File: config.mk
export PLATFORM = asap7
export DESIGN_NAME = instr_fetch_unit
export DESIGN_NICKNAME = d
export VERILOG_FILES = /design/src/rtl/cpu_07_11_pkg.sv /design/src/rtl/fetch_queue.sv /design/src/rtl/instr_fetch_unit.sv
export SDC_FILE = /design/constraint.sdc
export NUM_CORES = 1
export LEC_CHECK = 0
export BUFFER_PORTS_ARGS = -buffer_cell BUFx2_ASAP7_75t_R
export CORE_ASPECT_RATIO = 0.9
export CORE_UTILIZATION = 50
export CORNER = BC
export CTS_CLUSTER_DIAMETER = 50
export CTS_CLUSTER_SIZE = 8
export DETAILED_ROUTE_END_ITERATION = 7
export GPL_TIMING_DRIVEN = 0
export HOLD_SLACK_MARGIN = 15.0
export PLACE_DENSITY = 0.88
export SETUP_SLACK_MARGIN = 30.0
export SLEW_MARGIN = 40
export SYNTH_ARGS = -nofsm -noshare
export SYNTH_HDL_FRONTEND = slang
export SYNTH_SLANG_ARGS = --single-unit
File: constraint.sdc
# times in ps, capacitances in fF
create_clock -name clock -period 140 [get_ports clock]
set_input_delay 21 -clock clock [delete_from_list [all_inputs] [get_ports clock]]
set_output_delay 21 -clock clock [all_outputs]
set_load 10 [all_outputs]
File: src/rtl/cpu_07_11_pkg.sv
// cpu_07_11_pkg: shared widths, HALT opcode, fetch queue entry and fetch FSM state types
package cpu_07_11_pkg;
  localparam int ADDR_W = 4;
  localparam int INST_W = 8;
  localparam int OPC_W = 4;
  localparam logic [OPC_W-1:0] OP_HALT = 4'hF;
  typedef struct packed {
    logic [ADDR_W-1:0] pc;
    logic [INST_W-1:0] inst;
  } fetch_entry_t;
  typedef enum logic [1:0] {RUN, HALT_PEND, HALTED} fetch_state_t;
endpackage

File: src/rtl/fetch_queue.sv
// fetch_queue: 2-entry prefetch FIFO of {pc, inst}; flush drops every entry
module fetch_queue
  import cpu_07_11_pkg::*;
(
  input  logic         clk,
  input  logic         rst,
  input  logic         push,
  input  logic         pop,
  input  logic         flush,
  input  fetch_entry_t din,
  output logic         full,
  output logic         empty,
  output fetch_entry_t head
);
  fetch_entry_t mem_q [2];
  logic wr_q, rd_q;
  logic [1:0] count_q;
  // pointers and occupancy; flush wins over a concurrent push/pop
  always_ff @(posedge clk or posedge rst) begin
    if (rst) begin
      wr_q <= 1'b0;
      rd_q <= 1'b0;
      count_q <= 2'd0;
    end else if (flush) begin
      wr_q <= 1'b0;
      rd_q <= 1'b0;
      count_q <= 2'd0;
    end else begin
      wr_q <= wr_q ^ push;
      rd_q <= rd_q ^ pop;
      count_q <= count_q + {1'b0, push} - {1'b0, pop};
    end
  end
  // storage needs no reset: only slots counted as occupied are ever read
  always_ff @(posedge clk) begin
    if (push) mem_q[wr_q] <= din;
  end
  assign full = count_q == 2'd2;
  assign empty = count_q == 2'd0;
  assign head = mem_q[rd_q];
endmodule

File: src/rtl/instr_fetch_unit.sv
// instr_fetch_unit: PC, ROM fetch into a 2-entry prefetch queue, redirect flush; HALT support under PC_HALT_EN
module instr_fetch_unit
  import cpu_07_11_pkg::*;
(
  input  logic              clock,
  input  logic              reset,
  output logic [ADDR_W-1:0] instMemAddrBus,
  input  logic [INST_W-1:0] instMemDataBus,
  input  logic              branchTaken,
  input  logic [ADDR_W-1:0] branchTarget,
  output logic              instValid,
  input  logic              instReady,
  output logic [OPC_W-1:0]  opcode,
  output logic [ADDR_W-1:0] operand,
  output logic [ADDR_W-1:0] instPc,
  output logic              halted
);
  logic [ADDR_W-1:0] pc_q, pc_d;
  fetch_state_t state_q, state_d;
  logic full, empty, pop, push, redirect;
  fetch_entry_t head, din;
  // arbitration: redirect beats push; a full queue may still push when popping
  always_comb begin
    redirect = branchTaken & (state_q == RUN);
    pop = instValid & instReady;
    push = (state_q == RUN) & ~redirect & (~full | pop);
    pc_d = redirect ? branchTarget : push ? pc_q + 1'b1 : pc_q;
`ifdef PC_HALT_EN
    state_d = (state_q == RUN && push && instMemDataBus[INST_W-1 -: OPC_W] == OP_HALT) ? HALT_PEND :
              (state_q == HALT_PEND && pop && head.inst[INST_W-1 -: OPC_W] == OP_HALT) ? HALTED : state_q;
`else
    state_d = RUN;
`endif
  end
  // PC and fetch state registers
  always_ff @(posedge clock or posedge reset) begin
    if (reset) begin
      pc_q <= '0;
      state_q <= RUN;
    end else begin
      pc_q <= pc_d;
      state_q <= state_d;
    end
  end
  assign din = '{pc: pc_q, inst: instMemDataBus};
  fetch_queue u_queue (
    .clk(clock), .rst(reset), .push(push), .pop(pop), .flush(redirect),
    .din(din), .full(full), .empty(empty), .head(head)
  );
  assign instMemAddrBus = pc_q;
  assign instValid = ~empty;
  assign opcode = instValid ? head.inst[INST_W-1 -: OPC_W] : '0;
  assign operand = instValid ? head.inst[ADDR_W-1:0] : '0;
  assign instPc = instValid ? head.pc : '0;
  assign halted = state_q == HALTED;
endmodule

## Word level (Yosys, flattened, before mapping)

Memory sizes are Yosys's and may differ from the RTL's.
Index checks and enable logic that the tools add are counted.

| storage, ports and cells | value |
|---|---|
| output and inout port bits | 18 |
| input port bits | 16 |
| memories kept | 1 |
| word-level logic and storage cells | 29 |
| bits in writable memories | 24 |
| bits in registers | 8 |

Memory list:

| memory | words | bits a word | rd ports | clocked after Yosys merged registers in | wr ports | line | RTL |
|---|---|---|---|---|---|---|---|
| u_queue.mem_q | 2 | 12 | 1 | 0 | 1 | fetch_queue.sv:15 | `fetch_entry_t mem_q [2];` |

| cells by class | value |
|---|---|
| bitwise logic cells | 8 |
| add/subtract/negate cells | 3 |
| reduce and logical (&&, ||, !) cells | 2 |
| multiplexer cells | 10 |
| equal/unequal tests | 1 |

Operators by type and width:

| kind | number |
|---|---|
| two-way mux 4 bit | 5 |
| adder 4 x 1 -> 4 bit (second input constant) | 1 |
| two-way mux 1 bit | 4 |
| inverter 1 bit | 3 |
| adder 2 x 1 -> 2 bit | 1 |
| bitwise AND 1 bit | 2 |
| == test 2 bit (second input constant) | 1 |
| zero test 2 bit | 1 |
| two-way mux 2 bit | 1 |
| nonzero test 2 bit | 1 |
| subtractor 2 x 1 -> 2 bit | 1 |
| bitwise XOR 1 bit | 2 |
| bitwise OR 1 bit | 1 |

## Logic depth before layout (Yosys ltp)

Gate-level depths: netlist of run 1.

| logic depth | value |
|---|---|
| depth after elaboration | 8 |
| gate-level depth with buffers | 6 |
| gate-level depth less buffers | 4 |

## Modules after synthesis

From an unflattened synthesis of run 1, not the netlist that was laid out.

| unflattened totals | value |
|---|---|
| cells, all modules | 191 |
| area, all modules | 24.494 um2 |

Modules (own cells, without submodules):

| module | instances | cells an instance | seq. area each (um2) | area each (um2) |
|---|---|---|---|---|
| fetch_queue | 1 | 141 | 8.515 | 18.779 |
| instr_fetch_unit | 1 | 50 | 1.516 | 5.715 |

## Worst setup path before layout of run 1

Ideal clock, no wire load.

| path | value |
|---|---|
| kind | reg-to-output |
| start | register u_queue.count_q[0] |
| end | output instPc[0] |
| setup slack | -46.1 ps |
| path buffers | 1 |
| stages on the path, launching flop included | 4 |
| arrival | 165.1 ps |
| data required time | 119.0 ps |
| cell sequence | DFFASRHQNx1 > NAND2x1 > BUFx2 > OA211x2 |

| on the way | value |
|---|---|
| word-level cells in the longest chain between the ends | 2 |

RTL lines:

| item | line | RTL |
|---|---|---|
| from (decl) | fetch_queue.sv:17 | `logic [1:0] count_q;` |
| from (signal assigned) | fetch_queue.sv:31 | `count_q <= count_q + {1'b0, push} - {1'b0, pop};` |
| zero test 2 bit | fetch_queue.sv:39 | `assign empty = count_q == 2'd0;` |
| two-way mux 4 bit | instr_fetch_unit.sv:54 | `assign instPc = instValid ? head.pc : '0;` |
| to (decl) | instr_fetch_unit.sv:15 | `output logic [ADDR_W-1:0] instPc,` |

No other way between the ends.

## Final worst setup path of run 1

| path | value |
|---|---|
| start | register u_queue.rd_q |
| end | output instPc[0] |

| on the way | value |
|---|---|
| word-level cells in the longest chain between the ends | 2 |

RTL lines:

| item | line | RTL |
|---|---|---|
| from (decl) | fetch_queue.sv:16 | `logic wr_q, rd_q;` |
| from (signal assigned) | fetch_queue.sv:30 | `rd_q <= rd_q ^ pop;` |
| memory (2 x 12 bit) | - |  |
| two-way mux 4 bit | instr_fetch_unit.sv:54 |  |

No other way between the ends.

==> results.yml, run 1 <==
yosys:
  netlist_instances: 180
  yosys-top-cells-area: "DFFHQNx1 30%, DFFASRHQNx1 13%, OA21x2 6.6%, OA211x2 6.0%, AND3x1 5.6%"
  synth_top_cell_area_share: 0.301
  synth_seq_cells: 32
  synth_top_cell_by_area: "DFFHQNx1"
  syn-mean-instance-area_sq_um: 0.129
  yosys_warnings: 1
  ys_seq_area_frac: 0.432
  synth_area_sq_um: 23.2
  ys_types: 28
drt:
  firstDrtPassIters: 3
  wire_per_inst_um: 1.69
  dr_wl_m4_um: 65
  m2_length_um: 201
  via_count: 2056
  ant_nets: 0
  vias_per_cell: 6.29
  first_iter_violations: 34
  routed_wl_um: 554
  route.m3.wl_um: 275
  drc: 0
floorplan:
  die_height_um: 8.47
  fp.coreArea_sq_um: 44.3
  die_x_um: 9.18
  initial_core_util: 0.525
  rows: 23
  die_area_sq_um: 77.8
  io_pins: 34
sta:
  finalSetupTns_ps: -1329
  hold_violations: 0
  max_freq_mhz: 5270
  tightest_slew_ps: 34.2
  setup_ws_ps: -49.7
  finalCriticalPeriod_ps: 190
  min_period_over_period: 1.36
  final_max_slew_viol_count: 0
  slew_headroom: 0.893
  setup-violations-final: 45
  fin_skew_ps: 2.76
  rsz0062_at_grt: "yes"
critical_path:
  path_buf_inv: 3
  reg2reg_from: "u_queue.count_q[0]"
  worstPathMaxFanout: 7
  cpMaxStageDelayCell: "DFFASRHQNx1"
  max_stage_delay_ps: 45
  worstPathArrival_ps: 169
  path_delay_family: "buffers and inverters"
  worstPathCellList: "BUFx6f -> BUFx12f -> NAND2x2 -> OA211x2 -> BUFx6f"
  startpoint_type: "flop"
  crit_type: "flop to primary output"
  cp-end-kind: "primary output"
  crit_top_cell: "BUFx6f"
  crit_start: "u_queue.rd_q"
  required_ps: 119
min_path:
  hp-class: "input pin to flop"
  min_from: "instMemDataBus[1]"
grt:
  grt_pass1_vias: 1823
  grt_overflow: 0
  grt_max_degree: 12
  grt_pass1_wl_um: 837
  track_usage: 0.0868
clock_network:
  clock_latency_ps: 39
  clk_pin_slew_ps: 25
  cts_tree: "done"
  cts_max_level: 2
  ctsRootBufferMaster: "BUFx2"
  cts_buffer_depth: 2
  cts_sinks: 32
  cts_made_buffers: 5
placement:
  place_congestion: 0.487
  hpwl_um: 317
  port_buffers: 31
  placed_cells: 264
finish:
  final_cell_count_no_fill: 327
  diodes: 0
  syn_to_final_growth_pct: 51.2
  fin_nets: 296
  final_util: 0.793
  drive_gt1_frac: 0.544
pwr:
  power_density_nw_per_um2: 38500
  leakagePower_nw: 22.2
  ir_drop_uv: 12300
outcome:
  status: "complete, but fails checks"
  violations: "negative setup slack"
flow_run:
  max-cap-violations: 0
==> Yosys cell counts, drive strengths merged <==
| library cell | instances |
|---|---|
| INV | 30 |
| TIELO | 1 |
| AO21 | 11 |
| AO221 | 2 |
| AO32 | 2 |
| AND4 | 1 |
| OR4 | 1 |
| DFFASRHQN | 8 |
| AO31 | 1 |
| NAND2 | 15 |
| TIEHI | 1 |
| AND3 | 15 |
| AOI21 | 6 |
| OR5 | 1 |
| NOR2 | 4 |
| OA31 | 1 |
| OA21 | 15 |
| OR3 | 15 |
| DFFHQN | 24 |
| OA211 | 12 |
| BUF | 14 |
==> power by group <==
group          switching (mW)  internal (mW)  total (mW)
logic                   0.283          0.279       0.563
registers              0.0376          0.424       0.461
clock network           0.134          0.195       0.329
==> worst paths after layout <==
kind	endpoint	slack, ps	cells after the start
max	instPc[0]	-50	5
min	u_queue.mem_q[0][1]	16	4
max reg2reg	u_queue.mem_q[0][3]	-31	6
min reg2reg	u_queue.mem_q[0][11]	37	1
max in group asynchronous	instMemAddrBus[1]	109	5
min in group asynchronous	u_queue.count_q[0]	17	5
==> cells by family (layout without fill, tap and decap cells) <==
group | Yosys count | count (layout) | share of synthesized area
buffers and inverters | 44 | 138 | 0.121
AO/OA/AOI/OAI | 50 | 50 | 0.243
other | 2 | 9 | 0.00377
flip-flops | 32 | 32 | 0.432
AND/OR/NAND/NOR | 52 | 52 | 0.201
==> final cells by class <==
type / instances / area [sq um]
multi-input cells: 102 / 10.5
flip-flops and latches: 32 / 10.0
fillers: 198 / 9.14
repair buffers: 86 / 8.40
plain buffers: 14 / 1.87
inverters: 30 / 1.44
well taps: 46 / 1.34
clock buffers: 7 / 1.04
tie cells: 9 / 0.394
clock inverters: 1 / 0.0729
==> what timing repair did <==
item	CTS	global route
hold buffers	22	4
endpoints found under the hold margin	32	4
setup buffers	19	5
gates resized for setup	72	8
cloned	4	1
pin swaps	6	7
setup endpoints to repair	49	49
==> layout by cell type, fill, tap and decap left out, types with 3 or more instances in the layout <==
| cell type | Yosys | final |
|---|---|---|
| BUFx6f | 4 | 33 |
| BUFx3 | 2 | 23 |
| INVx2 | 1 | 4 |
| NAND2x1 | 14 | 11 |
| DFFASRHQNx1 | 8 | 8 |
| AO21x2 | 5 | 5 |
| DFFHQNx1 | 24 | 24 |
| AND3x1 | 15 | 15 |
| NOR2x1 | 4 | 3 |
| OR3x1 | 15 | 15 |
| NAND2x2 | 1 | 4 |
| AO21x1 | 6 | 6 |
| AOI21x1 | 6 | 6 |
| OA21x2 | 15 | 15 |
| INVx1 | 28 | 24 |
| OA211x2 | 12 | 12 |
| BUFx2 | 6 | 47 |
| TIEHIx1 | 1 | 8 |
==> registers in the layout, summed over array words and instances, names as in the netlist <==
name	cells
instMemAddrBus	4
u_queue.count_q	2
u_queue.mem_q	24
u_queue.rd_q	1
u_queue.wr_q	1
==> worst min-delay path, cell delays in order <==
cell,delay (ps)
BUFx2,10
BUFx2,13
AND3x1,12
AO21x1,12
==> metal layers <==
layer | track usage | vias up | share of wire
M1 | - | 793 | -
M7 | 0 | - | 0
M4 | 0.0244 | 20 | 0.12
M2 | 0.186 | 1094 | 0.36
M3 | 0.181 | 149 | 0.50
M6 | 0 | 0 | 0
M5 | 0.0306 | 0 | 0.022
==> through the flow <==
| step | hold WS [ps] | setup WS (ps) | instance area [sq um] | power, mW |
|---|---|---|---|---|
| 2_1_floorplan | 18.3 | -24.7 | 23.8 | 0.820 |
| 3_3_place_gp | 31.2 | -37.2 | 27.4 | 0.886 |
| 3_5_place_dp | 31.6 | -38.8 | 27.4 | 0.889 |
| 4_1_cts | 15.1 | -50.0 | 34.0 | 1.33 |
| 5_1_grt | 14.9 | -55.2 | 35.1 | 1.38 |
| 6_report | 15.8 | -49.7 | 35.1 | 1.35 |
Power figures use the tool's default switching activity.
==> run 2, diff against run 1 <==
==> constraint.sdc (replaced) <==
# times in ps, capacitances in fF
create_clock -name clock -period 140 [get_ports clock]
set_input_delay 28 -clock clock [delete_from_list [all_inputs] [get_ports clock]]
set_output_delay 28 -clock clock [all_outputs]
set_load 10 [all_outputs]
==> run 2 against run 1 <==
  * Core utilization fell by 1.2 points
  * Clock skew rose by 0.36 ps
  * Largest cell class unchanged
  * Setup slack got worse by 6.0 ps
  * Via count down 2.1%
  * Clock power down 36%
  * Power shrank 8.0%
  * Register-to-register slack lost 2 ps
  * The run still ends with negative setup slack unresolved
  * Flip-flop and latch count is the same
  * Fmax down 3.1%
==> results.yml, run 2 (synthesis results as in run 1) <==
outcome:
  status: "complete, but fails checks"
  violations: "negative setup slack"
finish:
  fin_area_sq_um: 34.6
  layout_common_cells: "39 x BUFx2, 36 x BUFx6f, 24 x DFFHQNx1"
  fin_nets: 291
  multiInputGateArea_sq_um: 10.5
  fillerInstances: 210
  largest_reg_flops: 24
  diodes: 0
  final_common_cell: "BUFx2"
  regArea_sq_um: 10.0
  drive_gt1_frac: 0.540
  regMostFlops: "u_queue.mem_q"
  syn_to_final_growth_pct: 49.0
floorplan:
  die_area_sq_um: 77.8
  initial_core_util: 0.525
  io_pins: 34
  die_x_um: 9.18
  die_height_um: 8.47
  rows: 23
  fp.coreArea_sq_um: 44.3
drt:
  vias_per_cell: 6.25
  first_iter_violations: 16
  via_count: 2013
  ant_nets: 0
  drc: 0
  wire_per_inst_um: 1.77
  routed_wl_um: 569
  firstDrtPassIters: 3
  dr_wl_m4_um: 58
  route.m3.wl_um: 297
  m2_length_um: 199
grt:
  grt_overflow: 0
  track_usage: 0.0934
  grt_pass1_wl_um: 899
  grt_max_degree: 11
  grt_pass1_vias: 1955
critical_path:
  r2r_end: "u_queue.mem_q[0][3]"
  crit_type: "flop to primary output"
  worstPathMaxFanout: 5
  startpoint_type: "flop"
  worstPathArrival_ps: 168
  r2r_slack_ps: -33
  reg2reg_from: "u_queue.count_q[0]"
  required_ps: 112
  ff2ff_path_depth: 6
  cp-end-kind: "primary output"
sta:
  min_period_over_period: 1.40
  final_max_slew_viol_count: 0
  rsz0062_at_grt: "yes"
  max_freq_mhz: 5110
  slew_headroom: 0.832
  hold_violations: 0
  tightest_slew_ps: 53.6
  setup_ws_ps: -55.8
  fin_skew_ps: 3.12
  setup-violations-final: 46
  finalCriticalPeriod_ps: 196
clock_network:
  clock_latency_ps: 38
  cts_max_level: 2
  cts_made_buffers: 5
  clk_pin_slew_ps: 23
  cts_buffer_depth: 2
  cts_sinks: 32
  ctsRootBufferMaster: "BUFx2"
  cts_tree: "done"
pwr:
  ir_drop_uv: 12900
  power_density_nw_per_um2: 36000
  leakagePower_nw: 21.8
min_path:
  whs_endpoint: "instMemAddrBus[0]"
  min_path_cells: 3
  hp-class: "input pin to flop"
  min_from: "branchTarget[0]"
placement:
  placed_cell_area_sq_um: 27.5
  place_congestion: 0.488
  dp_slack_ps: -43.5
  port_buffers: 31
  hpwl_um: 319
flow_run:
  max-cap-violations: 0
==> run 2: cell count changes in the layout (fill, tap and decap cells not counted), sizes merged <==
cell,before,now
BUF,107,103
INV,31,30
==> run 2: worst max path at each step <==
stage	from	endpoint	slack (ps)	depth (start not counted)
2_1_floorplan	u_queue.count_q[0]	instPc[0]	-32	3
3_3_place_gp	u_queue.count_q[0]	operand[2]	-43	4
3_5_place_dp	u_queue.count_q[0]	operand[2]	-44	4
4_1_cts	u_queue.rd_q	instPc[2]	-54	5
5_1_grt	u_queue.rd_q	opcode[1]	-61	5
6_report	u_queue.rd_q	opcode[0]	-56	5
==> run 2: cell type report <==
class                   count  share of cell area
multi-input cells         102               0.305
clock buffers               8              0.0194
flip-flops and latches     32               0.290
inverters                  30              0.0425
tie cells                   9              0.0114
repair buffers             81               0.239
well taps                  46              0.0388
plain buffers              14              0.0548
==> run 2: metrics by stage <==
| step | std cells | power, mW | util | hold WS, ps | setup TNS, ps |
|---|---|---|---|---|---|
| global placement | 264 | 0.887 | 0.620 | 36.4 | -1021 |
| detailed placement | 264 | 0.890 | 0.620 | 36.6 | -1091 |
| floorplan | 187 | 0.822 | - | 25.3 | -683 |
| global route | 322 | 1.28 | 0.782 | 14.0 | -1618 |
| finish | 322 | 1.24 | 0.782 | 16.6 | -1438 |
| CTS | 312 | 1.21 | 0.755 | 17.1 | -1344 |
==> run 2: metal layers <==
metal  global-route usage  vias to the layer above  share of wire
M1                      -                      783              -
M2                  0.183                     1073           0.35
M3                  0.215                      138           0.52
M4                 0.0327                       19           0.10
M5                 0.0208                        0          0.025
M6                      0                        0              0
M7                      0                        -              0
==> run 2: report_power, final <==
group          leakage [nW]  internal, mW  switching [mW]
Combinational          16.9         0.286           0.286
Sequential             4.48         0.424          0.0392
Clock                 0.435        0.0912           0.118
==> run 2: critical path, cell delays in order (launching register included) <==
cell and delay (ps):
DFFASRHQNx1 45, BUFx6f 17, BUFx3 15, NAND2x1 6, OA211x2 27, BUFx6f 17
==> run 2: timing repair <==
item                       in CTS  in global routing
pin swaps                      14                 10
setup endpoints to repair      49                 49
setup buffers                  18                 10
gates cloned                    5                  0
resized for setup              73                  7
hold endpoints to repair       23                  0
hold buffers                   17                  0
==> run 3, diff against run 2 <==
--- a/config.mk
+++ b/config.mk
@@ -5,16 +5,17 @@
 export SDC_FILE = /design/constraint.sdc
 export NUM_CORES = 1
 export LEC_CHECK = 0
+export ABC_AREA = 1
 export BUFFER_PORTS_ARGS = -buffer_cell BUFx2_ASAP7_75t_R
 export CORE_ASPECT_RATIO = 0.9
-export CORE_UTILIZATION = 50
+export CORE_UTILIZATION = 52
 export CORNER = BC
 export CTS_CLUSTER_DIAMETER = 50
 export CTS_CLUSTER_SIZE = 8
 export DETAILED_ROUTE_END_ITERATION = 7
 export GPL_TIMING_DRIVEN = 0
 export HOLD_SLACK_MARGIN = 15.0
-export PLACE_DENSITY = 0.88
+export PLACE_DENSITY = 0.89
 export SETUP_SLACK_MARGIN = 30.0
 export SLEW_MARGIN = 40
 export SYNTH_ARGS = -nofsm -noshare
==> run 3 against run 2 <==
  * The flow still finishes with violations (negative setup slack)
  * Flip-flop and latch count stayed put
  * Sequential power is 3% lower
  * Non-clock buffer count is 4 lower
  * Via count is 12% higher
  * Power is 11% higher
  * Cell count is 12% higher
  * First-iteration DRC count grew to 2.8 times the previous value
  * Largest power group unchanged
  * Highest routed layer unchanged
==> results.yml, run 3 <==
finish:
  fin_area_sq_um: 43.9
  final_util: 0.782
  syn_to_final_growth_pct: 45.6
  fin_nets: 324
  regMostFlops: "u_queue.mem_q"
  drive_gt1_frac: 0.599
  final_common_cell: "BUFx2"
  diodes: 0
  layout_common_cells: "38 x BUFx2, 27 x BUFx6f, 27 x OAI21x1"
  largest_reg_flops: 24
yosys:
  yosys-top-cells-area: "DFFHQNx1 23%, NAND3x1 13%, NAND2x2 11%, OAI21x1 10%, DFFASRHQNx1 10%"
  synth_common_cells: "31 x INVx1, 27 x OAI21x1, 25 x NAND3x1, 25 x OA21x2, 24 x DFFHQNx1"
  ys_types: 28
  syn-mean-instance-area_sq_um: 0.138
  synth_top_cell_by_area: "DFFHQNx1"
  yosysMostFrequentCell: "INVx1"
  synth_area_sq_um: 30.1
  ys_seq_area_frac: 0.333
  async_flop_share: 0.250
  yosys_warnings: 1
  netlist_instances: 219
  synth_top_cell_area_share: 0.232
  ys.flop_type: "DFFHQNx1"
  synth_seq_cells: 32
grt:
  grt-busiest-layer: "M3"
  grt_overflow: 0
  grt.m3_usage: 0.205
  grt_pass1_vias: 2203
  track_usage: 0.0932
  grt_max_degree: 11
  grt_pass1_wl_um: 1060
  m2_usage: 0.184
  grtUsagem4: 0.0276
sta:
  finalSetupTns_ps: -1732
  fin_skew_ps: 3.25
  tightest_slew_ps: 65.2
  rsz0062_at_grt: "yes"
  setup_ws_ps: -66.7
  slew_headroom: 0.796
  final_max_slew_viol_count: 0
  finalCriticalPeriod_ps: 207
  whs_ps: 18.7
  hold_violations: 0
  setup-violations-final: 46
  min_period_over_period: 1.48
  max_freq_mhz: 4840
floorplan:
  die_x_um: 10.0
  die_area_sq_um: 92.4
  die_height_um: 9.22
  initial_core_util: 0.537
  rows: 26
  io_pins: 34
  fp.coreArea_sq_um: 56.1
drt:
  routed_wl_um: 715
  wire_per_inst_um: 1.98
  drc: 0
  vias_per_cell: 6.27
  via_count: 2262
  ant_nets: 0
  firstDrtPassIters: 3
  first_iter_violations: 45
critical_path:
  cp-end-kind: "primary output"
  worstPathMaxFanout: 10
  crit_type: "flop to primary output"
  worstPathArrival_ps: 179
  required_ps: 112
  startpoint_type: "flop"
placement:
  port_buffers: 30
  placed_cell_area_sq_um: 36.6
  hpwl_um: 407
  place_congestion: 0.540
pwr:
  power_density_nw_per_um2: 31600
  leakagePower_nw: 28.3
  power_mw: 1.39
  ir_drop_uv: 7360
clock_network:
  cts_sinks: 32
  clock_latency_ps: 38
  cts_buffer_depth: 2
  clk_pin_slew_ps: 23
  cts_made_buffers: 5
  cts_tree: "done"
  ctsRootBufferMaster: "BUFx2"
  cts_max_level: 2
outcome:
  violations: "negative setup slack"
  status: "complete, but fails checks"
min_path:
  hp-class: "input pin to flop"
flow_run:
  max-cap-violations: 0
[run 3: cell families (layout without fill, tap and decap cells)]
kind of cell              after synthesis  count (layout)  share of synthesized area
AOI/OAI and AO/OA                      60              60                      0.219
and+or+nand+nor                        71              71                      0.312
buffers and inverters                  52             135                      0.123
DFF                                    32              32                      0.333
other                                   2               9                    0.00290
xor gates and xnor gates                2               2                     0.0106
[run 3: through the flow]
step | setup WS (ps) | instances
floorplan | -44.0 | 226
global placement | -57.4 | 308
detailed placement | -58.0 | 308
CTS | -63.9 | 354
global route | -72.2 | 361
finish | -66.7 | 361
[run 3: cell type report]
type	count	area [sq um]
buffer	16	2.19
clock buffer	8	0.685
fill	222	12.2
inverter	36	1.79
multi-input combinational	133	19.1
sequential	32	10.0
tap	52	1.52
tie	9	0.394
timing repair buffer	75	8.22
[run 3: final timing paths]
check	cells past startpoint	slack, ps	end	start
setup / recovery	5	-67	instPc[1]	u_queue.count_q[1]
hold / removal	4	19	u_queue.count_q[1]	instReady
setup reg to reg	8	-39	instMemAddrBus[3]	u_queue.count_q[0]
hold reg to reg	3	42	u_queue.mem_q[1][6]	u_queue.mem_q[1][6]
max in group asynchronous	4	105	instMemAddrBus[3]	reset
min in group asynchronous	4	23	u_queue.count_q[1]	reset
[run 3: layer usage]
metal	share of wire	wire length [um]	vias up
M1	-	-	843
M2	0.32	232	1267
M3	0.55	395	130
M4	0.084	60	22
M5	0.036	26	0
M6	0	0	0
M7	0	0	-
[run 3: power breakdown]
group          leakage, nW  switching [mW]  total [mW]  internal, mW
logic                 23.2           0.420       0.721         0.302
clock network        0.457           0.118       0.216        0.0981
registers             4.67          0.0259       0.450         0.424
[run 3: critical path: stages (launching register included)]
cell and delay [ps]:
DFFASRHQNx1 53, NAND2x2 16, BUFx6f 17, OA21x2 17, OA21x2 16, BUFx6f 16
[run 3: timing repair]
action	CTS	global route
pin swaps	15	12
gates resized for setup	75	7
hold buffers	16	0
gates cloned	4	1
setup buffers	18	6
hold endpoints to repair	31	0
setup endpoints to repair	49	49
